The PDK used here is IHP SG13G2 with a modified .lib file: the timing, capacitance and power values were changed, while the .lef, .gds and wire RC files are unchanged. All results below are for the modified .lib, and differ from what the original PDK gives.

File: config.mk
export PLATFORM = ihp-sg13g2
export DESIGN_NAME = pc_unit
export DESIGN_NICKNAME = d
export VERILOG_FILES = /design/src/rtl/pc_pkg.sv /design/src/rtl/pc_ras.sv /design/src/rtl/pc_unit.sv
export SDC_FILE = /design/constraint.sdc
export NUM_CORES = 1
export LEC_CHECK = 0
export ABC_CLOCK_PERIOD_IN_PS = 2400
export BUFFER_PORTS_ARGS = -buffer_cell sg13g2_buf_2
export CAP_MARGIN = 30
export CORE_MARGIN = 20
export CORE_UTILIZATION = 55
export CTS_CLUSTER_DIAMETER = 150
export CTS_CLUSTER_SIZE = 8
export DETAILED_ROUTE_END_ITERATION = 7
export LIB_FILES = /design/modified/sg13g2_stdcell_typ_1p20V_25C.lib
export PLACE_DENSITY = 0.9
export SETUP_SLACK_MARGIN = 0.1
export SLEW_MARGIN = 20
export SYNTH_ARGS = -nofsm -noshare
export SYNTH_HDL_FRONTEND = slang
export SYNTH_SLANG_ARGS = --single-unit
File: constraint.sdc
create_clock -name Clock -period 2.4 [get_ports Clock]
set_input_delay 0.48 -clock Clock [delete_from_list [all_inputs] [get_ports Clock]]
set_output_delay 0.48 -clock Clock [all_outputs]
set_load 0.01 [all_outputs]
File: src/rtl/pc_pkg.sv
// Shared types and helpers for the fetch-stage program counter.
package pc_pkg;

  typedef enum logic [2:0] {
    SRC_EXC,
    SRC_PEND,
    SRC_BR,
    SRC_RET,
    SRC_JMP,
    SRC_SEQ
  } src_e;

  // Mask that clears the low log2(inc) bits; inc is a power of two.
  function automatic logic [63:0] align_mask(input int unsigned inc);
    return ~(64'(inc) - 64'd1);
  endfunction

endpackage

File: src/rtl/pc_ras.sv
// Circular return-address stack: pushing when full overwrites the oldest entry.
module pc_ras #(
  parameter int unsigned WIDTH     = 32,
  parameter int unsigned RAS_DEPTH = 4
) (
  input  logic             clk,
  input  logic             rst_n,
  input  logic             push,
  input  logic             pop,
  input  logic             flush,
  input  logic [WIDTH-1:0] din,
  output logic [WIDTH-1:0] top,
  output logic             empty,
  output logic             full
);

  localparam int PW = $clog2(RAS_DEPTH);
  localparam int CW = PW + 1;

  logic [WIDTH-1:0] mem [RAS_DEPTH];
  logic [PW-1:0]    ptr;
  logic [CW-1:0]    count;

  assign top   = mem[ptr - PW'(1)];
  assign empty = (count == '0);
  assign full  = (count == CW'(RAS_DEPTH));

  // ptr always names the next slot to write; a full push lands on the oldest entry
  always_ff @(posedge clk) begin
    if (!rst_n) begin
      ptr   <= '0;
      count <= '0;
    end else if (flush) begin
      count <= '0;
    end else if (pop) begin
      if (!empty) begin
        ptr   <= ptr - PW'(1);
        count <= count - CW'(1);
      end
    end else if (push) begin
      ptr <= ptr + PW'(1);
      if (!full) count <= count + CW'(1);
    end
  end

  always_ff @(posedge clk) begin
    if (push && !pop && !flush) mem[ptr] <= din;
  end

endmodule

File: src/rtl/pc_unit.sv
// Fetch-stage PC with prioritised redirects, a stall-time pending buffer,
// a return-address stack and wrap-to-reset past the text-segment limit.
module pc_unit
  import pc_pkg::*;
#(
  parameter int unsigned      WIDTH        = 32,
  parameter int unsigned      INC          = 4,
  parameter logic [WIDTH-1:0] RESET_VECTOR = '0,
  parameter logic [WIDTH-1:0] EXC_VECTOR   = 'h80,
  parameter logic [WIDTH-1:0] TEXT_LIMIT   = 76,
  parameter int unsigned      RAS_DEPTH    = 4
) (
  input  logic             Clock,
  input  logic             Reset,
  input  logic             WriteEnable,
  input  logic             BranchTaken,
  input  logic [WIDTH-1:0] BranchTarget,
  input  logic             JumpTaken,
  input  logic [WIDTH-1:0] JumpTarget,
  input  logic             Call,
  input  logic             Return,
  input  logic             Exception,
  output logic [WIDTH-1:0] PC,
  output logic [WIDTH-1:0] PCPlus,
  output logic             RedirectPending,
  output logic             RASEmpty,
  output logic             RASFull,
  output logic             Wrapped
);

  localparam logic [WIDTH-1:0] AMASK = WIDTH'(align_mask(INC));

  logic [WIDTH-1:0] pc_q;
  logic [WIDTH-1:0] pend_tgt;
  logic             pend_vld;
  logic             pend_exc;
  logic             wrapped_q;

  logic [WIDTH-1:0] br_tgt, jmp_tgt, exc_tgt;
  logic [WIDTH-1:0] ras_top;
  logic             ras_empty, ras_full;
  logic             ras_push, ras_pop, ras_flush;

  src_e             src;
  logic [WIDTH-1:0] cand;
  logic             apply_exc;
  logic             wrap;
  logic [WIDTH-1:0] next_pc;

  assign br_tgt  = BranchTarget & AMASK;
  assign jmp_tgt = JumpTarget & AMASK;
  assign exc_tgt = EXC_VECTOR & AMASK;
  assign PCPlus  = pc_q + WIDTH'(INC);

  always_comb begin
    src  = SRC_SEQ;
    cand = PCPlus;
    if (Exception) begin
      src  = SRC_EXC;
      cand = exc_tgt;
    end else if (pend_vld) begin
      src  = SRC_PEND;
      cand = pend_tgt;
    end else if (BranchTaken) begin
      src  = SRC_BR;
      cand = br_tgt;
    end else if (JumpTaken && Return && !ras_empty) begin
      src  = SRC_RET;
      cand = ras_top;
    end else if (JumpTaken) begin
      src  = SRC_JMP;
      cand = jmp_tgt;
    end
  end

  // The exception handler lives outside the text segment, so it is exempt from the wrap check.
  assign apply_exc = (src == SRC_EXC) || ((src == SRC_PEND) && pend_exc);
  assign wrap      = !apply_exc && (cand > TEXT_LIMIT);
  assign next_pc   = wrap ? RESET_VECTOR : cand;

  assign ras_push  = WriteEnable && (src == SRC_JMP) && Call && !Return;
  assign ras_pop   = WriteEnable && (src == SRC_RET);
  assign ras_flush = WriteEnable && apply_exc;

  always_ff @(posedge Clock) begin
    if (!Reset) begin
      pc_q      <= RESET_VECTOR;
      pend_vld  <= 1'b0;
      pend_exc  <= 1'b0;
      wrapped_q <= 1'b0;
    end else if (WriteEnable) begin
      pc_q      <= next_pc;
      pend_vld  <= 1'b0;
      pend_exc  <= 1'b0;
      wrapped_q <= wrap;
    end else begin
      wrapped_q <= 1'b0;
      if (Exception) begin
        pend_vld <= 1'b1;
        pend_exc <= 1'b1;
      end else if (!pend_vld && (BranchTaken || JumpTaken)) begin
        pend_vld <= 1'b1;
        pend_exc <= 1'b0;
      end
    end
  end

  // Target storage carries no reset; it is only meaningful while pend_vld is set.
  always_ff @(posedge Clock) begin
    if (!WriteEnable) begin
      if (Exception)                      pend_tgt <= exc_tgt;
      else if (!pend_vld && BranchTaken)  pend_tgt <= br_tgt;
      else if (!pend_vld && JumpTaken)    pend_tgt <= jmp_tgt;
    end
  end

  pc_ras #(
    .WIDTH    (WIDTH),
    .RAS_DEPTH(RAS_DEPTH)
  ) u_ras (
    .clk  (Clock),
    .rst_n(Reset),
    .push (ras_push),
    .pop  (ras_pop),
    .flush(ras_flush),
    .din  (PCPlus),
    .top  (ras_top),
    .empty(ras_empty),
    .full (ras_full)
  );

  assign PC              = pc_q;
  assign RedirectPending = pend_vld;
  assign RASEmpty        = ras_empty;
  assign RASFull         = ras_full;
  assign Wrapped         = wrapped_q;

endmodule
File: ihp-sg13g2_excerpts/config.mk
# Some lines of ihp-sg13g2/config.mk
# The design's config.mk overrides what is set with ?=.
export DONT_USE_CELLS += \
sg13g2_lgcp_1 \
sg13g2_sighold \
sg13g2_slgcp_1 \
sg13g2_dfrbp_2
export CORE_MARGIN ?= 17.5
export PLACE_DENSITY ?= 0.65
export MIN_ROUTING_LAYER    ?= Metal2
export MAX_ROUTING_LAYER    ?= Metal5
File: ihp-sg13g2_excerpts/tech.lef
# Some lines of ihp-sg13g2/lef/sg13g2_tech.lef
LAYER Metal2
  TYPE ROUTING ;
  DIRECTION VERTICAL ;
  PITCH 0.48 ;
  WIDTH 0.20 ;
END Metal2
LAYER Metal3
  TYPE ROUTING ;
  DIRECTION HORIZONTAL ;
  PITCH 0.42 ;
  WIDTH 0.20 ;
END Metal3
LAYER Metal4
  TYPE ROUTING ;
  DIRECTION VERTICAL ;
  PITCH 0.48 ;
  WIDTH 0.20 ;
END Metal4
LAYER Metal5
  TYPE ROUTING ;
  DIRECTION HORIZONTAL ;
  PITCH 0.42 ;
  WIDTH 0.20 ;
END Metal5
# Some lines of ihp-sg13g2/lef/sg13g2_stdcell.lef
SITE CoreSite
  CLASS CORE ;
  SIZE 0.48 BY 3.78 ;
END CoreSite
File: ihp-sg13g2_excerpts/setRC.tcl
# Some lines of ihp-sg13g2/setRC.tcl
# Resistance in kohm and capacitance in pF, per um of wire. Final timing uses extracted values instead.
set_layer_rc -layer Metal2 -resistance 2.53519E-03 -capacitance 1.69121E-04
set_layer_rc -layer Metal3 -resistance 1.54329E-03 -capacitance 1.82832E-04
set_layer_rc -layer Metal4 -resistance 6.31424E-04 -capacitance 1.66454E-04
set_layer_rc -layer Metal5 -resistance 6.84051E-04 -capacitance 8.57431E-05
set_wire_rc -signal -resistance 2.07259E-03 -capacitance 1.73072E-04
set_wire_rc -clock -resistance 2.48603E-03 -capacitance 1.44812E-04
File: ihp-sg13g2_excerpts/modified/cells.lib
/* modified .lib: these are not the original PDK's values */
/* Excerpt of the modified library that the flow read. It holds, for a selection of cell families,
   the type with the most total area after synthesis of the first run. Some cells of the worst setup
   path after synthesis of the first run are included. Some of that path's arcs have their delay
   table, with only the index points near the path's slews and loads. Of an arc's conditions, only
   those that set its delay on the path are kept. The other tables are samples, cut to their first
   index points. Other cells, attributes and tables are omitted. */
/* /design/modified/sg13g2_stdcell_typ_1p20V_25C.lib (modified) */
library (sg13g2_stdcell_typ_1p20V_25C) {
  delay_model : table_lookup;
  capacitive_load_unit (1,pf);
  leakage_power_unit : "1pW";
  time_unit : "1ns";
  voltage_unit : "1V";
  nom_voltage : 1.2;
  power_lut_template (POWER_7x7ds1) {
    variable_1 : input_transition_time;
    variable_2 : total_output_net_capacitance;
  }
  lu_table_template (TIMING_DELAY_7x7ds1) {
    variable_1 : input_net_transition;
    variable_2 : total_output_net_capacitance;
  }
  power_lut_template (passive_POWER_7x1ds1) {
    variable_1 : input_transition_time;
  }
  cell (sg13g2_a21oi_1) {
    area : 9.072;
    cell_leakage_power : 93.8711;
    pin (Y) {
      direction : "output";
      function : "!((A1*A2)+B1)";
      max_capacitance : 0.3;
      timing () {
        related_pin : "A1";
        timing_sense : negative_unate;
        timing_type : combinational;
        cell_rise (TIMING_DELAY_7x7ds1) {
          index_1 ("0.0186, 0.0966, 0.174");
          index_2 ("0.001, 0.0234");
          values ( \
            "0.0370591, 0.141175", \
            "0.0573918, 0.166818", \
            "0.0685219, 0.188377" \
          );
        }
      }
    }
    pin (A1) {
      direction : "input";
      capacitance : 0.00325503;
      rise_capacitance : 0.00322479;
      fall_capacitance : 0.00328527;
    }
    pin (A2) {
      direction : "input";
      capacitance : 0.00329345;
      rise_capacitance : 0.00334349;
      fall_capacitance : 0.00324341;
    }
    pin (B1) {
      direction : "input";
      capacitance : 0.00310855;
      rise_capacitance : 0.0031847;
      fall_capacitance : 0.00303241;
    }
  }
  cell (sg13g2_and2_1) {
    area : 9.072;
    cell_leakage_power : 85.3182;
    pin (X) {
      direction : "output";
      function : "(A*B)";
      max_capacitance : 0.3;
      timing () {
        related_pin : "A";
        timing_sense : positive_unate;
        timing_type : combinational;
        cell_rise (TIMING_DELAY_7x7ds1) {
          index_1 ("0.0186, 0.0966");
          index_2 ("0.001, 0.0234, 0.039");
          values ( \
            "0.0424304, 0.0864525, 0.114422", \
            "0.0630318, 0.107677, 0.135598" \
          );
        }
      }
    }
    pin (A) {
      direction : "input";
      capacitance : 0.00289852;
      rise_capacitance : 0.00290058;
      fall_capacitance : 0.00289644;
    }
    pin (B) {
      direction : "input";
      capacitance : 0.00289118;
      rise_capacitance : 0.00295203;
      fall_capacitance : 0.00283032;
    }
  }
  cell (sg13g2_buf_1) {
    area : 7.2576;
    cell_leakage_power : 76.1187;
    pin (X) {
      direction : "output";
      function : "A";
      max_capacitance : 0.3;
      timing () {
        related_pin : "A";
        timing_sense : positive_unate;
        timing_type : combinational;
        cell_rise (TIMING_DELAY_7x7ds1) {
          index_1 ("0.0186, 0.0966, 0.174, 0.3294");
          index_2 ("0.0234, 0.039, 0.0648");
          values ( \
            "0.118774, 0.163658, 0.237744", \
            "0.153705, 0.198661, 0.272631", \
            "0.175902, 0.220773, 0.294867", \
            "0.208785, 0.253572, 0.327331" \
          );
        }
        cell_fall (TIMING_DELAY_7x7ds1) {
          index_1 ("0.0186, 0.0966");
          index_2 ("0.0234, 0.039, 0.0648");
          values ( \
            "0.111128, 0.147057, 0.206173", \
            "0.1464, 0.182398, 0.241561" \
          );
        }
      }
    }
    pin (A) {
      direction : "input";
      capacitance : 0.00319138;
      rise_capacitance : 0.00323275;
      fall_capacitance : 0.00315001;
    }
  }
  cell (sg13g2_dfrbpq_1) {
    area : 48.9888;
    cell_leakage_power : 301.204;
    pin (Q) {
      direction : "output";
      function : "IQ";
      max_capacitance : 0.3;
      timing () {
        related_pin : "CLK";
        timing_sense : non_unate;
        timing_type : rising_edge;
        cell_rise (TIMING_DELAY_7x7ds1) {
          index_1 ("0.0186, 0.0966");
          index_2 ("0.001, 0.0234");
          values ( \
            "0.143807, 0.203832", \
            "0.178372, 0.238926" \
          );
        }
      }
    }
    pin (CLK) {
      direction : "input";
      capacitance : 0.00368367;
      rise_capacitance : 0.00394924;
      fall_capacitance : 0.00337385;
      internal_power () {
        rise_power (passive_POWER_7x1ds1) {
          index_1 ("0.0186, 0.0966, 0.174");
          values ( \
            "0.0109363, 0.0105539, 0.01058" \
          );
        }
      }
    }
    pin (D) {
      direction : "input";
      capacitance : 0.00188809;
      rise_capacitance : 0.00187467;
      fall_capacitance : 0.00190153;
    }
    pin (RESET_B) {
      direction : "input";
      capacitance : 0.00676526;
      rise_capacitance : 0.00677846;
      fall_capacitance : 0.00675425;
    }
    ff (IQ,IQN) {
      clear : "RESET_B'";
      clocked_on : "CLK";
      next_state : "D";
    }
  }
  cell (sg13g2_inv_1) {
    area : 5.4432;
    cell_leakage_power : 45.9923;
    pin (Y) {
      direction : "output";
      function : "!(A)";
      max_capacitance : 0.3;
      timing () {
        related_pin : "A";
        timing_sense : negative_unate;
        timing_type : combinational;
        cell_fall (TIMING_DELAY_7x7ds1) {
          index_1 ("0.0966, 0.174, 0.3294");
          index_2 ("0.001, 0.0234, 0.039");
          values ( \
            "0.0242074, 0.0718885, 0.094844", \
            "0.0307481, 0.092656, 0.119665", \
            "0.0390205, 0.123732, 0.158574" \
          );
        }
      }
    }
    pin (A) {
      direction : "input";
      capacitance : 0.00329757;
      rise_capacitance : 0.00335708;
      fall_capacitance : 0.00323807;
    }
  }
  cell (sg13g2_mux2_1) {
    area : 18.144;
    pin (X) {
      direction : "output";
      function : "(!S*A0)+(S*A1)";
      max_capacitance : 0.3;
      timing () {
        related_pin : "S";
        timing_sense : negative_unate;
        timing_type : combinational;
        when : "(A0 * !A1)";
        cell_fall (TIMING_DELAY_7x7ds1) {
          index_1 ("0.174, 0.3294");
          index_2 ("0.001, 0.0234");
          values ( \
            "0.143017, 0.191773", \
            "0.165599, 0.214425" \
          );
        }
      }
    }
    pin (A0) {
      direction : "input";
      capacitance : 0.00378155;
      rise_capacitance : 0.00383929;
      fall_capacitance : 0.00372379;
    }
    pin (A1) {
      direction : "input";
      capacitance : 0.00392307;
      rise_capacitance : 0.00398058;
      fall_capacitance : 0.00386556;
    }
    pin (S) {
      direction : "input";
      capacitance : 0.00686842;
      rise_capacitance : 0.00693136;
      fall_capacitance : 0.00680548;
    }
  }
  cell (sg13g2_mux4_1) {
    area : 38.1024;
    cell_leakage_power : 371.98;
    pin (X) {
      direction : "output";
      function : "(A0*(!S0*!S1))+(A1*(S0*!S1))+(A2*(!S0*S1))+(A3*(S0*S1))";
      max_capacitance : 0.3;
      internal_power () {
        related_pin : "S1";
        rise_power (POWER_7x7ds1) {
          index_1 ("0.0186, 0.0966");
          index_2 ("0.001, 0.0234");
          values ( \
            "0.00580045, 0.00603382", \
            "0.0060293, 0.00631197" \
          );
        }
      }
    }
    pin (A0) {
      direction : "input";
      capacitance : 0.00378406;
      rise_capacitance : 0.0038432;
      fall_capacitance : 0.00372493;
    }
    pin (A1) {
      direction : "input";
      capacitance : 0.00375325;
      rise_capacitance : 0.00380875;
      fall_capacitance : 0.00369776;
    }
    pin (A2) {
      direction : "input";
      capacitance : 0.00378223;
      rise_capacitance : 0.00383901;
      fall_capacitance : 0.00372545;
    }
    pin (A3) {
      direction : "input";
      capacitance : 0.00386622;
      rise_capacitance : 0.00392141;
      fall_capacitance : 0.00381102;
    }
    pin (S0) {
      direction : "input";
      capacitance : 0.0112183;
      rise_capacitance : 0.0133697;
      fall_capacitance : 0.00906698;
    }
    pin (S1) {
      direction : "input";
      capacitance : 0.00682455;
      rise_capacitance : 0.00689969;
      fall_capacitance : 0.00674941;
    }
  }
  cell (sg13g2_nand2_1) {
    area : 7.2576;
    cell_leakage_power : 83.683;
    pin (Y) {
      direction : "output";
      function : "!(A*B)";
      max_capacitance : 0.3;
      internal_power () {
        related_pin : "B";
        rise_power (POWER_7x7ds1) {
          index_1 ("0.0186, 0.0966");
          index_2 ("0.001, 0.0234, 0.039");
          values ( \
            "0.00237851, 0.00255841, 0.00252831", \
            "0.00219249, 0.00239242, 0.00239876" \
          );
        }
      }
    }
    pin (A) {
      direction : "input";
      capacitance : 0.00395372;
      rise_capacitance : 0.00401087;
      fall_capacitance : 0.00389658;
    }
    pin (B) {
      direction : "input";
      capacitance : 0.00408002;
      rise_capacitance : 0.00424156;
      fall_capacitance : 0.00391847;
    }
  }
  cell (sg13g2_nand4_1) {
    area : 10.8864;
    pin (Y) {
      direction : "output";
      function : "!(A*B*C*D)";
      max_capacitance : 0.3;
      timing () {
        related_pin : "D";
        timing_sense : negative_unate;
        timing_type : combinational;
        cell_fall (TIMING_DELAY_7x7ds1) {
          index_1 ("0.0186, 0.0966");
          index_2 ("0.001, 0.0234");
          values ( \
            "0.0837859, 0.263499", \
            "0.109882, 0.292885" \
          );
        }
      }
    }
    pin (A) {
      direction : "input";
      capacitance : 0.00393331;
      rise_capacitance : 0.00397638;
      fall_capacitance : 0.00389022;
    }
    pin (B) {
      direction : "input";
      capacitance : 0.00412417;
      rise_capacitance : 0.00425656;
      fall_capacitance : 0.00399176;
    }
    pin (C) {
      direction : "input";
      capacitance : 0.00414983;
      rise_capacitance : 0.00429964;
      fall_capacitance : 0.00400002;
    }
    pin (D) {
      direction : "input";
      capacitance : 0.0041091;
      rise_capacitance : 0.00427614;
      fall_capacitance : 0.00394207;
    }
  }
  cell (sg13g2_nor2_1) {
    area : 7.2576;
    cell_leakage_power : 58.8757;
    pin (Y) {
      direction : "output";
      function : "!(A+B)";
      max_capacitance : 0.3;
      timing () {
        related_pin : "A";
        timing_sense : negative_unate;
        timing_type : combinational;
        cell_rise (TIMING_DELAY_7x7ds1) {
          index_1 ("0.0966, 0.174, 0.3294");
          index_2 ("0.001, 0.0234, 0.039");
          values ( \
            "0.0662667, 0.20608, 0.297062", \
            "0.0792527, 0.233508, 0.32565", \
            "0.0951468, 0.281754, 0.380377" \
          );
        }
      }
    }
    pin (A) {
      direction : "input";
      capacitance : 0.00349678;
      rise_capacitance : 0.00346401;
      fall_capacitance : 0.00352956;
    }
    pin (B) {
      direction : "input";
      capacitance : 0.00335692;
      rise_capacitance : 0.00344169;
      fall_capacitance : 0.00327214;
    }
  }
  cell (sg13g2_nor3_1) {
    area : 9.072;
    pin (Y) {
      direction : "output";
      function : "!(A+B+C)";
      max_capacitance : 0.3;
      timing () {
        related_pin : "C";
        timing_sense : negative_unate;
        timing_type : combinational;
        cell_rise (TIMING_DELAY_7x7ds1) {
          index_1 ("0.174, 0.3294");
          index_2 ("0.001, 0.0234");
          values ( \
            "0.0973617, 0.318803", \
            "0.120624, 0.379216" \
          );
        }
      }
    }
    pin (A) {
      direction : "input";
      capacitance : 0.00346263;
      rise_capacitance : 0.00341565;
      fall_capacitance : 0.00350959;
    }
    pin (B) {
      direction : "input";
      capacitance : 0.0034756;
      rise_capacitance : 0.00346455;
      fall_capacitance : 0.00348666;
    }
    pin (C) {
      direction : "input";
      capacitance : 0.00333357;
      rise_capacitance : 0.00342261;
      fall_capacitance : 0.00324454;
    }
  }
  cell (sg13g2_o21ai_1) {
    area : 9.072;
    cell_leakage_power : 69.652;
    pin (Y) {
      direction : "output";
      function : "!((A1+A2)*B1)";
      max_capacitance : 0.3;
      timing () {
        related_pin : "A1";
        timing_sense : negative_unate;
        timing_type : combinational;
        cell_rise (TIMING_DELAY_7x7ds1) {
          index_1 ("0.0186, 0.0966");
          index_2 ("0.001, 0.0234, 0.039");
          values ( \
            "0.0501311, 0.16772, 0.248238", \
            "0.0715112, 0.192024, 0.272754" \
          );
        }
      }
    }
    pin (A1) {
      direction : "input";
      capacitance : 0.00377614;
      rise_capacitance : 0.00387988;
      fall_capacitance : 0.00367239;
    }
    pin (A2) {
      direction : "input";
      capacitance : 0.00374147;
      rise_capacitance : 0.00395084;
      fall_capacitance : 0.0035321;
    }
    pin (B1) {
      direction : "input";
      capacitance : 0.00359479;
      rise_capacitance : 0.00369557;
      fall_capacitance : 0.003494;
    }
  }
  cell (sg13g2_or4_1) {
    area : 14.5152;
    cell_leakage_power : 90.5996;
    pin (X) {
      direction : "output";
      function : "(A+B+C+D)";
      max_capacitance : 0.3;
      timing () {
        related_pin : "A";
        timing_sense : positive_unate;
        timing_type : combinational;
        cell_rise (TIMING_DELAY_7x7ds1) {
          index_1 ("0.0186, 0.0966");
          index_2 ("0.001, 0.0234");
          values ( \
            "0.072954, 0.148166", \
            "0.11948, 0.194527" \
          );
        }
      }
    }
    pin (A) {
      direction : "input";
      capacitance : 0.00274312;
      rise_capacitance : 0.00275708;
      fall_capacitance : 0.00272916;
    }
    pin (B) {
      direction : "input";
      capacitance : 0.00264698;
      rise_capacitance : 0.00268419;
      fall_capacitance : 0.00260978;
    }
    pin (C) {
      direction : "input";
      capacitance : 0.00261225;
      rise_capacitance : 0.00266629;
      fall_capacitance : 0.00255823;
    }
    pin (D) {
      direction : "input";
      capacitance : 0.00252523;
      rise_capacitance : 0.00263576;
      fall_capacitance : 0.00241469;
    }
  }
  cell (sg13g2_tiehi) {
    area : 7.2576;
    cell_leakage_power : 29.033;
    pin (L_HI) {
      direction : "output";
      function : "1";
    }
  }
  cell (sg13g2_xnor2_1) {
    area : 14.5152;
    cell_leakage_power : 132.442;
    pin (Y) {
      direction : "output";
      function : "!(A^B)";
      max_capacitance : 0.3;
      timing () {
        related_pin : "A";
        timing_sense : non_unate;
        timing_type : combinational;
        cell_rise (TIMING_DELAY_7x7ds1) {
          index_1 ("0.0186, 0.0966, 0.174");
          index_2 ("0.001, 0.0234");
          values ( \
            "0.0446048, 0.15286", \
            "0.067189, 0.179238", \
            "0.0812187, 0.202021" \
          );
        }
      }
    }
    pin (A) {
      direction : "input";
      capacitance : 0.00668993;
      rise_capacitance : 0.00672943;
      fall_capacitance : 0.00665043;
    }
    pin (B) {
      direction : "input";
      capacitance : 0.00605509;
      rise_capacitance : 0.00608044;
      fall_capacitance : 0.00602974;
    }
  }
}
The following results are with the modified .lib, not the original.
Cells and area after synthesis of the first run, for the excerpt's cell types
Cells by type
  dfrbpq_1: count 198, total area 9699.8 um^2
  mux4_1: count 32, total area 1219.3 um^2
  nand2_1: count 160, total area 1161.2 um^2
  o21ai_1: count 123, total area 1115.9 um^2
  mux2_1: count 57, total area 1034.2 um^2
  a21oi_1: count 106, total area 961.6 um^2
  nor2_1: count 90, total area 653.2 um^2
  buf_1: count 81, total area 587.9 um^2
  inv_1: count 72, total area 391.9 um^2
  nand4_1: count 24, total area 261.3 um^2
  xnor2_1: count 18, total area 261.3 um^2
  and2_1: count 24, total area 217.7 um^2
  nor3_1: count 20, total area 181.4 um^2
  or4_1: count 6, total area 87.1 um^2
  tiehi: count 1, total area 7.3 um^2
  other types (24): count 184, total area 2150.7 um^2
  total: count 1196, total area 19991.7 um^2

Cell delays on the worst setup path before layout of the first run
Ideal clock, no wire load.
Launch
  path type: input to register
  arrival at the input port: 0.4800 ns
Arcs
  buf_1: arc A->X, transitions rise->rise, input slew 0.0000 ns, fanout 8, load capacitance 0.0272 pF, cell delay 0.1215 ns
  inv_1: arc A->Y, transitions rise->fall, input slew 0.1226 ns, fanout 9, load capacitance 0.0304 pF, cell delay 0.0898 ns
  buf_1: arc A->X, transitions fall->fall, input slew 0.0697 ns, fanout 10, load capacitance 0.0372 pF, cell delay 0.1660 ns
  nor2_1: arc A->Y, transitions fall->rise, input slew 0.1248 ns, fanout 2, load capacitance 0.0072 pF, cell delay 0.1111 ns
  nand4_1: arc D->Y, transitions rise->fall, input slew 0.0881 ns, fanout 4, load capacitance 0.0139 pF, cell delay 0.2124 ns
  nor3_1: arc C->Y, transitions fall->rise, input slew 0.1969 ns, fanout 3, load capacitance 0.0097 pF, cell delay 0.1889 ns
  buf_1: arc A->X, transitions rise->rise, input slew 0.1817 ns, fanout 10, load capacitance 0.0338 pF, cell delay 0.2074 ns
  buf_1: arc A->X, transitions rise->rise, input slew 0.1508 ns, fanout 10, load capacitance 0.0514 pF, cell delay 0.2497 ns
  mux2_1: arc S->X, transitions rise->fall, input slew 0.2234 ns, fanout 1, load capacitance 0.0019 pF, cell delay 0.1522 ns
End of the path
  arrival time: 1.9789 ns
  data required time: 2.2893 ns
  path slack: 0.3104 ns

The following results are with the modified .lib, not the original.
==> results of run 1 <==
through the flow:
| stage | setup slack [ps] | area (um^2) | util, % | power, mW | hold slack [ps] |
|---|---|---|---|---|---|
| 3_5_place_dp | 64.2 | 23100 | 65.7 | 5.26 | 252 |
| 6_report | -28.9 | 25300 | 71.8 | 8.07 | 260 |
| 5_1_grt | -66.9 | 25300 | 71.8 | 8.22 | 217 |
| 2_1_floorplan | 310 | 21400 | - | 5.08 | 237 |
| 4_1_cts | 108 | 24900 | 70.7 | 7.97 | 237 |
| 3_3_place_gp | 156 | 23100 | 65.7 | 5.23 | 247 |
layer usage:
layer / vias to the layer above / routed length [um] / global-route usage (%)
Metal5: - / 594 / 0.0836
Metal4: 105 / 12100 / 3.49
Metal3: 1423 / 24300 / 19.9
Metal2: 5757 / 26100 / 35.7
Metal1: 5207 / - / -
cell usage in the layout (no fill, tap or decap), drive strengths merged:
| master | synthesis | routed |
|---|---|---|
| a21o | 9 | 9 |
| a21oi | 108 | 108 |
| a221oi | 21 | 21 |
| a22oi | 31 | 31 |
| and2 | 24 | 24 |
| and3 | 4 | 4 |
| and4 | 7 | 7 |
| buf | 98 | 413 |
| dfrbpq | 198 | 198 |
| inv | 72 | 72 |
| mux2 | 58 | 58 |
| mux4 | 32 | 32 |
| nand2 | 160 | 160 |
| nand2b | 11 | 11 |
| nand3 | 36 | 36 |
| nand3b | 3 | 3 |
| nand4 | 24 | 24 |
| nor2 | 91 | 91 |
| nor2b | 5 | 5 |
| nor3 | 22 | 22 |
| nor4 | 16 | 16 |
| o21ai | 123 | 123 |
| or2 | 6 | 6 |
| or3 | 2 | 2 |
| or4 | 6 | 6 |
| tiehi | 1 | 198 |
| xnor2 | 18 | 18 |
| xor2 | 9 | 9 |
worst max-delay path: stages (launching register included):
cell	delay [ps]
dfrbpq_1	190
nand4_1	140
buf_2	130
buf_1	140
nor4_1	480
xnor2_1	280
inv_1	50
buf_2	90
cell families (layout without fill, tap and decap cells):
family / count (synthesis) / count (layout)
compound gates: 292 / 292
simple gates: 417 / 417
buf+inv: 171 / 485
flops: 198 / 198
mux: 90 / 90
other cells: 1 / 198
xor+xnor: 27 / 27
flip-flops by register name, indices dropped and copies added, names as in the netlist:
name / count
u_ras.ptr: 2
Wrapped: 1
PC: 32
pend_exc: 1
u_ras.count: 3
pend_tgt: 30
u_ras.mem: 128
RedirectPending: 1
cells in the mapped netlist, drive strengths merged:
library cell	n	area [um^2]
a21o	9	114
a21oi	108	991
a221oi	21	305
a22oi	31	336
and2	24	218
and3	4	50.8
and4	7	102
buf	98	784
dfrbpq	198	9700
dlygate4sd2	1	14.5
inv	72	392
mux2	58	1050
mux4	32	1220
nand2	160	1160
nand2b	11	99.8
nand3	36	327
nand3b	3	38.1
nand4	24	261
nor2	91	664
nor2b	5	45.4
nor3	22	214
nor4	16	218
o21ai	123	1120
or2	6	56.2
or3	2	25.4
or4	6	87.1
tiehi	1	7.26
xnor2	18	261
xor2	9	131
power by group through the flow:
stage / logic [mW] / registers [mW] / clock network [mW]
after global routing: 0.601 / 4.73 / 2.88
final: 0.564 / 4.72 / 2.79
after detailed placement: 0.499 / 4.76 / 0
after CTS: 0.513 / 4.72 / 2.74
after global placement: 0.479 / 4.75 / 0
after floorplan: 0.348 / 4.73 / 0
final cells by class:
type | count | area [um^2] | share of cell area, %
clock buffer | 55 | 1560 | 6.17
inverter | 72 | 397 | 1.57
multi-input combinational | 826 | 9140 | 36.1
sequential | 198 | 9710 | 38.4
tie | 198 | 1440 | 5.69
timing repair buffer | 358 | 3030 | 12.0
what timing repair did:
action	CTS	global route
hold endpoints to repair	0	0
resized for setup	13	25
hold buffers	0	0
pin swaps	17	22
setup buffers	21	36
setup endpoints to repair	26	29
how the worst max path moves through the flow:
stage	end	slack, ps	cells past startpoint
2_1_floorplan	u_ras.mem[2][22]$_DFFE_PP_	310	9
3_3_place_gp	PC[6]$_SDFFE_PN0P_	160	8
3_5_place_dp	u_ras.mem[2][24]$_DFFE_PP_	60	8
4_1_cts	PCPlus[30]	110	9
5_1_grt	PCPlus[15]	-70	6
6_report	PCPlus[15]	-30	7
==> results.tsv, run 1 <==
stage	metric	value	unit
die	die_h	231	um
setup_path	cp-end-kind	primary output	
yosys	yosysSeqAreaShare	48.5	%
detailed_routing	detail_route.wl_per_cell	37.0	um
grt	antenna_found_initial	0	
run_status	violations	fanout limit, setup timing	
yosys	synth_area	0.0200	mm^2
clock_network	clockBufferDepth	3	
hold_path	holdPathEnd	pend_tgt[31]$_SDFFCE_PP0P_	
finish	antenna_cells	0	
timing	clock.fmax	0.412	GHz
finish	final_nets	1775	
detailed_routing	firstDrtPassIters	5	
place	dp.cells	1595	
die	dieArea	0.0532	mm^2
place	gp_congestion	0.586	
grt	grt_first_pass_wirelength	86800	um
place	dp_hpwl	41800	um
setup_path	reg2reg_slack	0	ps
clock_network	clk_pin_slew	40	ps
setup_path	rr_endpoint	PC[6]$_SDFFE_PN0P_	
detailed_routing	via_count	12492	
pwr	pwr-share-clk	34.5	%
setup_path	crit_start	PC[10]$_SDFFE_PN0P_	
pwr	leakage	475	nW
finish	area_growth_syn_to_layout	26.4	%
detailed_routing	routed_wl	63100	um
yosys	synth_cell_types	39	
pwr	comb_power_share	7.0	%
setup_path	rr_worst_depth	12	
pwr	vdd_drop_max	6.86	mV
grt	track_usage	14.3	%
timing	fin_ws	-28.9	ps
grt	grt_max_degree	17	
clock_network	clkLatencyLatePin	470	ps
timing	drv_fanout	1	
die	fp-row-count	49	
timing	max_slew.worst_pin.slew	579	ps
clock_network	htree_levels	5	
setup_path	worstSetupPathType	flop to primary output	
timing	setup_viol	1	
run	max-cap-violations	0	
clock_network	clockRootBuffer	buf_8	
die	core-area	0.0352	mm^2
detailed_routing	first_iter_violations	1572	
finish	layout.cells.non_filler	1707	
detailed_routing	vias_per_cell	7.32	
yosys	synthXorXnorAreaFrac	1.96	%
yosys	yosysWarnings	1	
clock_network	clock-sinks	198	
setup_path	worst_setup_path_start_kind	flop	
grt	grt_remaining_overflow	0	
yosys	ys_ff_latch	198	
pwr	switchingPower	1.82	mW
hold_path	hp-start	pend_tgt[31]$_SDFFCE_PP0P_	
grt	grt_pass1_vias	11208	
yosys	synthSimpleGateAreaFrac	17.8	%
hold_path	hold_class	flop to flop	
yosys	netlist_instances	1196	
hold_path	whs_path_depth	2	
clock_network	cts_tree	built	
detailed_routing	drc	0	
die	nWellTaps	0	
timing	min_period	2430	ps
timing	finClkSkew	29.4	ps
timing	hold_viol	0	
timing	setup_tns	-28.9	ps
die	start_util	56.8	%
timing	max_slew_margin	76.9	%
finish	fill_cells	1345	
setup_path	reg2reg_from	PC[15]$_SDFFE_PN0P_	
timing	finalCritPeriodShare	101	%
pwr	p_int	6.25	mW
clock_network	numCtsBuffers	49	
die	die-width	231	um
setup_path	critPathMaxFanout	5	
run_status	status	complete, but fails checks	
setup_path	cp.required	1920	ps
pwr	power_frac_seq	58.5	%
die	io_pins	140	
yosys	syn_avg_cell_area	16.7	um^2
timing	rsz0062_at_grt	yes	
place	io_buffers	135	
pwr	p_sw_share	22.6	%
setup_path	critPathArrivalTime	1950	ps
pwr	powerDensity	319	mW/mm^2
timing	drv_slew	0	
finish	drive_gt1_share	15.7	%
yosys	synth_mux_area_share	11.4	%
yosys	synth_comb_area_leader	simple AND/OR/NAND/NOR gates	
yosys	synth_compound_area_share	14.3	%
detailed_routing	ant_nets	0	
Power figures use the tool's default switching activity.
==> inputs of run 2 (changes only) <==
--- a/config.mk
+++ b/config.mk
@@ -15,4 +15,5 @@
 export DETAILED_ROUTE_END_ITERATION = 7
 export LIB_FILES = /design/modified/sg13g2_stdcell_typ_1p20V_25C.lib
+export MAX_ROUTING_LAYER = Metal4
 export PLACE_DENSITY = 0.9
 export SETUP_SLACK_MARGIN = 0.1
==> constraint.sdc (replaced) <==
create_clock -name Clock -period 2.4 [get_ports Clock]
set_input_delay 0.24 -clock Clock [delete_from_list [all_inputs] [get_ports Clock]]
set_output_delay 0.24 -clock Clock [all_outputs]
set_load 0.01 [all_outputs]
The following results are with the modified .lib, not the original.
==> results.tsv, run 2 (same netlist as run 1, synthesis figures left out) <==
stage	metric	value	unit
timing	drv_fanout	1	
run_status	violations	fanout limit, setup timing	
clock_network	clk_pin_slew	40	ps
die	die_h	231	um
finish	fill_cells	1415	
grt	track_usage	18.7	%
finish	final_cell_mix	tiehi (198), dfrbpq_1 (197), nand2_1 (160), buf_2 (156), buf_1 (148)	
detailed_routing	firstDrtPassIters	8	
run	max-cap-violations	0	
finish	drive_gt1_share	14.5	%
place	gp_congestion	0.779	
pwr	power_frac_seq	58.7	%
grt	grt_max_degree	17	
pwr	comb_power_share	7.0	%
hold_path	whs_path_depth	5	
finish	final_util	71.0	%
timing	drv_slew	0	
finish	largest_reg_flops	128	
timing	setup_tns	-339	ps
timing	setup_viol	7	
detailed_routing	detail_route.wl_per_cell	35.9	um
setup_path	crit_path_cell_trace	nand4_1, buf_4, buf_2, buf_1, nor4_1, xnor2_1, a221oi_1, nor4_2, nand4_1, or4_2, o21ai_1	
detailed_routing	wl_metal4	9940	um
timing	finalHoldWorstSlack	34.6	ps
die	dieArea	0.0532	mm^2
pwr	pwr-share-clk	34.3	%
clock_network	cts_tree	built	
setup_path	cpMostUsedCell	nand4_1	
die	io_pins	140	
clock_network	clockRootBuffer	buf_8	
timing	hold_viol	0	
place	dp.cells	1587	
timing	finalCritPeriodShare	105	%
die	start_util	56.8	%
setup_path	cp.required	2710	ps
pwr	p_sw_share	22.1	%
timing	fin_ws	-116	ps
setup_path	critPathMaxFanout	7	
setup_path	worstSetupPathType	flop to flop	
detailed_routing	ant_nets	0	
setup_path	worst_setup_path_start_kind	flop	
finish	antenna_cells	0	
finish	fin_area	0.0250	mm^2
setup_path	rr_worst_depth	11	
timing	clock.fmax	0.397	GHz
timing	min_period	2520	ps
clock_network	numCtsBuffers	49	
timing	rsz0062_at_grt	yes	
timing	max_slew_margin	78.8	%
clock_network	clockBufferDepth	3	
setup_path	critPathArrivalTime	2830	ps
grt	grt_first_pass_wirelength	82700	um
finish	register_area	0.00970	mm^2
finish	multi_input_area	0.00914	mm^2
clock_network	clkLatencyLatePin	460	ps
detailed_routing	first_iter_violations	1439	
clock_network	htree_levels	5	
setup_path	reg2reg_slack	-120	ps
setup_path	cp-end-kind	flop	
pwr	powerDensity	321	mW/mm^2
die	core-area	0.0352	mm^2
grt	antenna_found_initial	0	
pwr	finalPower	8.03	mW
finish	layout.cells.non_filler	1665	
place	pre_cts_slack	127	ps
detailed_routing	routed_wl	59800	um
die	nWellTaps	0	
place	dpl_cell_area	0.0232	mm^2
finish	top_register	u_ras.mem	
pwr	switchingPower	1.78	mW
detailed_routing	metal3_length	23800	um
finish	final_nets	1733	
run_status	status	complete, but fails checks	
setup_path	slowest_stage	or4_2	
die	fp-row-count	49	
grt	grt_pass1_vias	10807	
finish	area_growth_syn_to_layout	25.1	%
timing	finClkSkew	16.3	ps
die	die-width	231	um
place	dp_hpwl	41200	um
pwr	leakage	475	nW
pwr	vdd_drop_max	10.1	mV
place	io_buffers	135	
clock_network	clock-sinks	198	
hold_path	hold_class	input pin to flop	
detailed_routing	via_count	11911	
pwr	p_int	6.26	mW
finish	final_common_cell	tiehi	
timing	max_slew.worst_pin.slew	531	ps
detailed_routing	drc	0	
grt	grt_remaining_overflow	0	
setup_path	max_stage_delay	400	ps
detailed_routing	wl_metal2	26100	um
detailed_routing	vias_per_cell	7.15	
[run 2: cell types whose count changed in the layout (fill, tap and decap cells not counted), sizes merged]
cell / previous run / this run
buf: 413 / 370
dlygate4sd3: 0 / 1
[run 2: layer usage]
layer   vias up  share of wire, %  track usage (%)
Metal5        -                 0                -
Metal4        0                17             3.20
Metal1     5113                 -                -
Metal2     5472                44             33.7
Metal3     1326                40             19.0
[run 2: path summary, 6_finish.rpt]
| path | startpoint | endpoint |
|---|---|---|
| setup / recovery | PC[2]$_SDFFE_PN0P_ | PC[5]$_SDFFE_PN0P_ |
| hold / removal | BranchTarget[21] | pend_tgt[21]$_SDFFCE_PP0P_ |
| setup reg to reg | PC[2]$_SDFFE_PN0P_ | PC[5]$_SDFFE_PN0P_ |
| hold reg to reg | pend_tgt[21]$_SDFFCE_PP0P_ | pend_tgt[21]$_SDFFCE_PP0P_ |
[run 2: cell type report]
class | count | area share (%)
inverter | 72 | 1.57
tie | 198 | 5.75
clock buffer | 55 | 6.23
multi-input combinational | 826 | 36.5
timing repair buffer | 316 | 11.1
sequential | 198 | 38.8
[run 2: power by group through the flow]
stage          clock [mW]  combinational (mW)  sequential (mW)
4_1_cts              2.73               0.517             4.72
3_5_place_dp            0               0.505             4.76
6_report             2.76               0.561             4.72
3_3_place_gp            0               0.486             4.75
5_1_grt              2.87               0.599             4.73
2_1_floorplan           0               0.348             4.73
[run 2: timing repair]
action	CTS	global route
endpoints found under the hold margin	1	0
setup endpoints to repair	13	18
resized for setup	0	8
hold buffers	1	0
setup buffers	4	18
pin swaps	4	16
[run 2: critical path: cells and delay by family (launching register included)]
kind / cells / cell delay, ps
AO/OA/AOI/OAI: 2 / 320
flip-flops: 1 / 210
AND/OR/NAND/NOR: 5 / 1220
XOR/XNOR: 1 / 170
buffers and inverters: 3 / 440
==> inputs of run 3 (changes only) <==
HOLD_SLACK_MARGIN = 0.15   (was not set)
The following results are with the modified .lib, not the original.
==> results.tsv, run 3 (same netlist as run 1, synthesis figures left out) <==
stage	metric	value	unit
place	io_buffers	135	
timing	rsz0062_at_grt	yes	
grt	grt_pass1_vias	11959	
timing	finClkSkew	82.3	ps
hold_path	hold_class	input pin to flop	
die	core-area	0.0352	mm^2
timing	drv_fanout	1	
timing	finalCritPeriodShare	105	%
setup_path	reg2reg_slack	-130	ps
grt	track_usage	21.5	%
timing	setup_viol	14	
die	io_pins	140	
timing	hold_viol	0	
clock_network	htree_levels	5	
timing	max_slew_margin	77.7	%
timing	max_slew.worst_pin.slew	558	ps
clock_network	clock-sinks	198	
hold_path	hp-start	Exception	
finish	largest_reg_flops	128	
clock_network	clkLatencyLatePin	530	ps
detailed_routing	first_iter_violations	2068	
hold_path	holdPathEnd	PC[3]$_SDFFE_PN0P_	
clock_network	numCtsBuffers	49	
setup_path	cp.required	2800	ps
place	dp_hpwl	41200	um
place	dpl_cell_area	0.0232	mm^2
pwr	powerDensity	314	mW/mm^2
finish	final_nets	1804	
timing	min_period	2530	ps
finish	drive_gt1_share	14.3	%
run_status	status	complete, but fails checks	
finish	layout.cells.non_filler	1736	
die	start_util	56.8	%
finish	final_cell_mix	dfrbpq_1 (198), tiehi (198), buf_2 (160), nand2_1 (159), buf_1 (139)	
setup_path	reg2reg_from	PC[2]$_SDFFE_PN0P_	
setup_path	critPathMaxFanout	7	
timing	fin_ws	-128	ps
finish	area_growth_syn_to_layout	31.2	%
timing	clock.fmax	0.396	GHz
setup_path	worst_setup_path_start_kind	flop	
setup_path	critPathArrivalTime	2920	ps
finish	top_register	u_ras.mem	
detailed_routing	routed_wl	70700	um
pwr	leakage	472	nW
grt	grt_remaining_overflow	0	
run	max-cap-violations	0	
grt	grt_max_degree	17	
setup_path	rr_worst_depth	11	
clock_network	clockBufferDepth	3	
die	die_h	231	um
detailed_routing	ant_nets	0	
die	die-width	231	um
detailed_routing	firstDrtPassIters	8	
die	fp-row-count	49	
setup_path	worstSetupPathType	flop to flop	
finish	fin_area	0.0262	mm^2
detailed_routing	vias_per_cell	7.66	
setup_path	rr_endpoint	PC[1]$_SDFFE_PN0P_	
grt	grt_first_pass_wirelength	94700	um
clock_network	cts_tree	built	
detailed_routing	detail_route.wl_per_cell	40.7	um
detailed_routing	via_count	13290	
grt	antenna_found_initial	0	
run_status	violations	DRC, fanout limit, setup timing	
timing	drv_slew	0	
setup_path	cp-end-kind	flop	
clock_network	clockRootBuffer	buf_8	
die	dieArea	0.0532	mm^2
place	dp.cells	1587	
clock_network	clk_pin_slew	40	ps
die	nWellTaps	0	
pwr	vdd_drop_max	10.9	mV
place	gp_congestion	0.779	
hold_path	whs_path_depth	4	
finish	antenna_cells	0	
detailed_routing	drc	8	
==> run 3: cell count changes in the layout (fill, tap and decap cells not counted), sizes merged <==
cell	before	now
buf	370	366
dlygate4sd3	1	76
==> run 3: timing repair <==
action / 4_1_cts / 5_1_grt
setup buffers: 4 / 14
pin swaps: 4 / 16
endpoints found under the hold margin: 55 / 0
hold buffers: 76 / 0
resized for setup: 0 / 14
endpoints found under the setup margin: 13 / 43
==> run 3: cell type report <==
class,count,area (um^2)
Sequential cell,198,9700
Inverter,72,392
Multi-Input combinational cell,826,9150
Tie cell,198,1440
Clock buffer,55,1560
Fill cell,1171,8970
Timing Repair Buffer,387,4000
==> run 3: how the worst max path moves through the flow <==
stage / cells past startpoint / to / slack [ps] / startpoint
2_1_floorplan: 9 / PC[4]$_SDFFE_PN0P_ / 390 / PC[15]$_SDFFE_PN0P_
3_3_place_gp: 9 / PC[2]$_SDFFE_PN0P_ / 220 / PC[2]$_SDFFE_PN0P_
3_5_place_dp: 9 / PC[5]$_SDFFE_PN0P_ / 130 / PC[2]$_SDFFE_PN0P_
4_1_cts: 5 / PCPlus[24] / 120 / PC[6]$_SDFFE_PN0P_
5_1_grt: 11 / PC[5]$_SDFFE_PN0P_ / -140 / PC[2]$_SDFFE_PN0P_
6_report: 11 / PC[1]$_SDFFE_PN0P_ / -130 / PC[2]$_SDFFE_PN0P_
==> run 3: critical path, stage by stage, from the launching register on <==
cell,delay (ps)
dfrbpq_1,210
nand4_1,160
buf_4,140
buf_2,140
buf_2,140
nor4_1,320
xnor2_1,220
a221oi_1,160
nor4_2,140
nand4_1,200
or4_2,380
o21ai_1,130
==> run 3: report_power, final <==
| group | total [mW] | switching (mW) | internal [mW] |
|---|---|---|---|
| Combinational | 0.685 | 0.448 | 0.237 |
| Sequential | 4.73 | 0.0925 | 4.64 |
| Clock | 2.82 | 1.38 | 1.44 |
==> run 3: metrics by stage <==
stage          setup slack (ps)  setup TNS (ps)  total power, mW  hold slack (ps)  utilization (%)
2_1_floorplan               388               0             5.08              237                -
3_5_place_dp                127               0             5.26              248             65.9
3_3_place_gp                217               0             5.23              248             65.9
6_report                   -128            -892             8.23              179             74.5
4_1_cts                     121               0             8.03              154             74.0
5_1_grt                    -139            -994             8.35              164             74.5
==> run 3: per-layer routing <==
metal | global-route usage (%) | wire length [um] | vias up
Metal4 | 4.29 | 15100 | 0
Metal2 | 39.0 | 28300 | 6089
Metal3 | 21.2 | 27200 | 1945
Metal1 | - | - | 5256
Metal5 | - | 0 | -
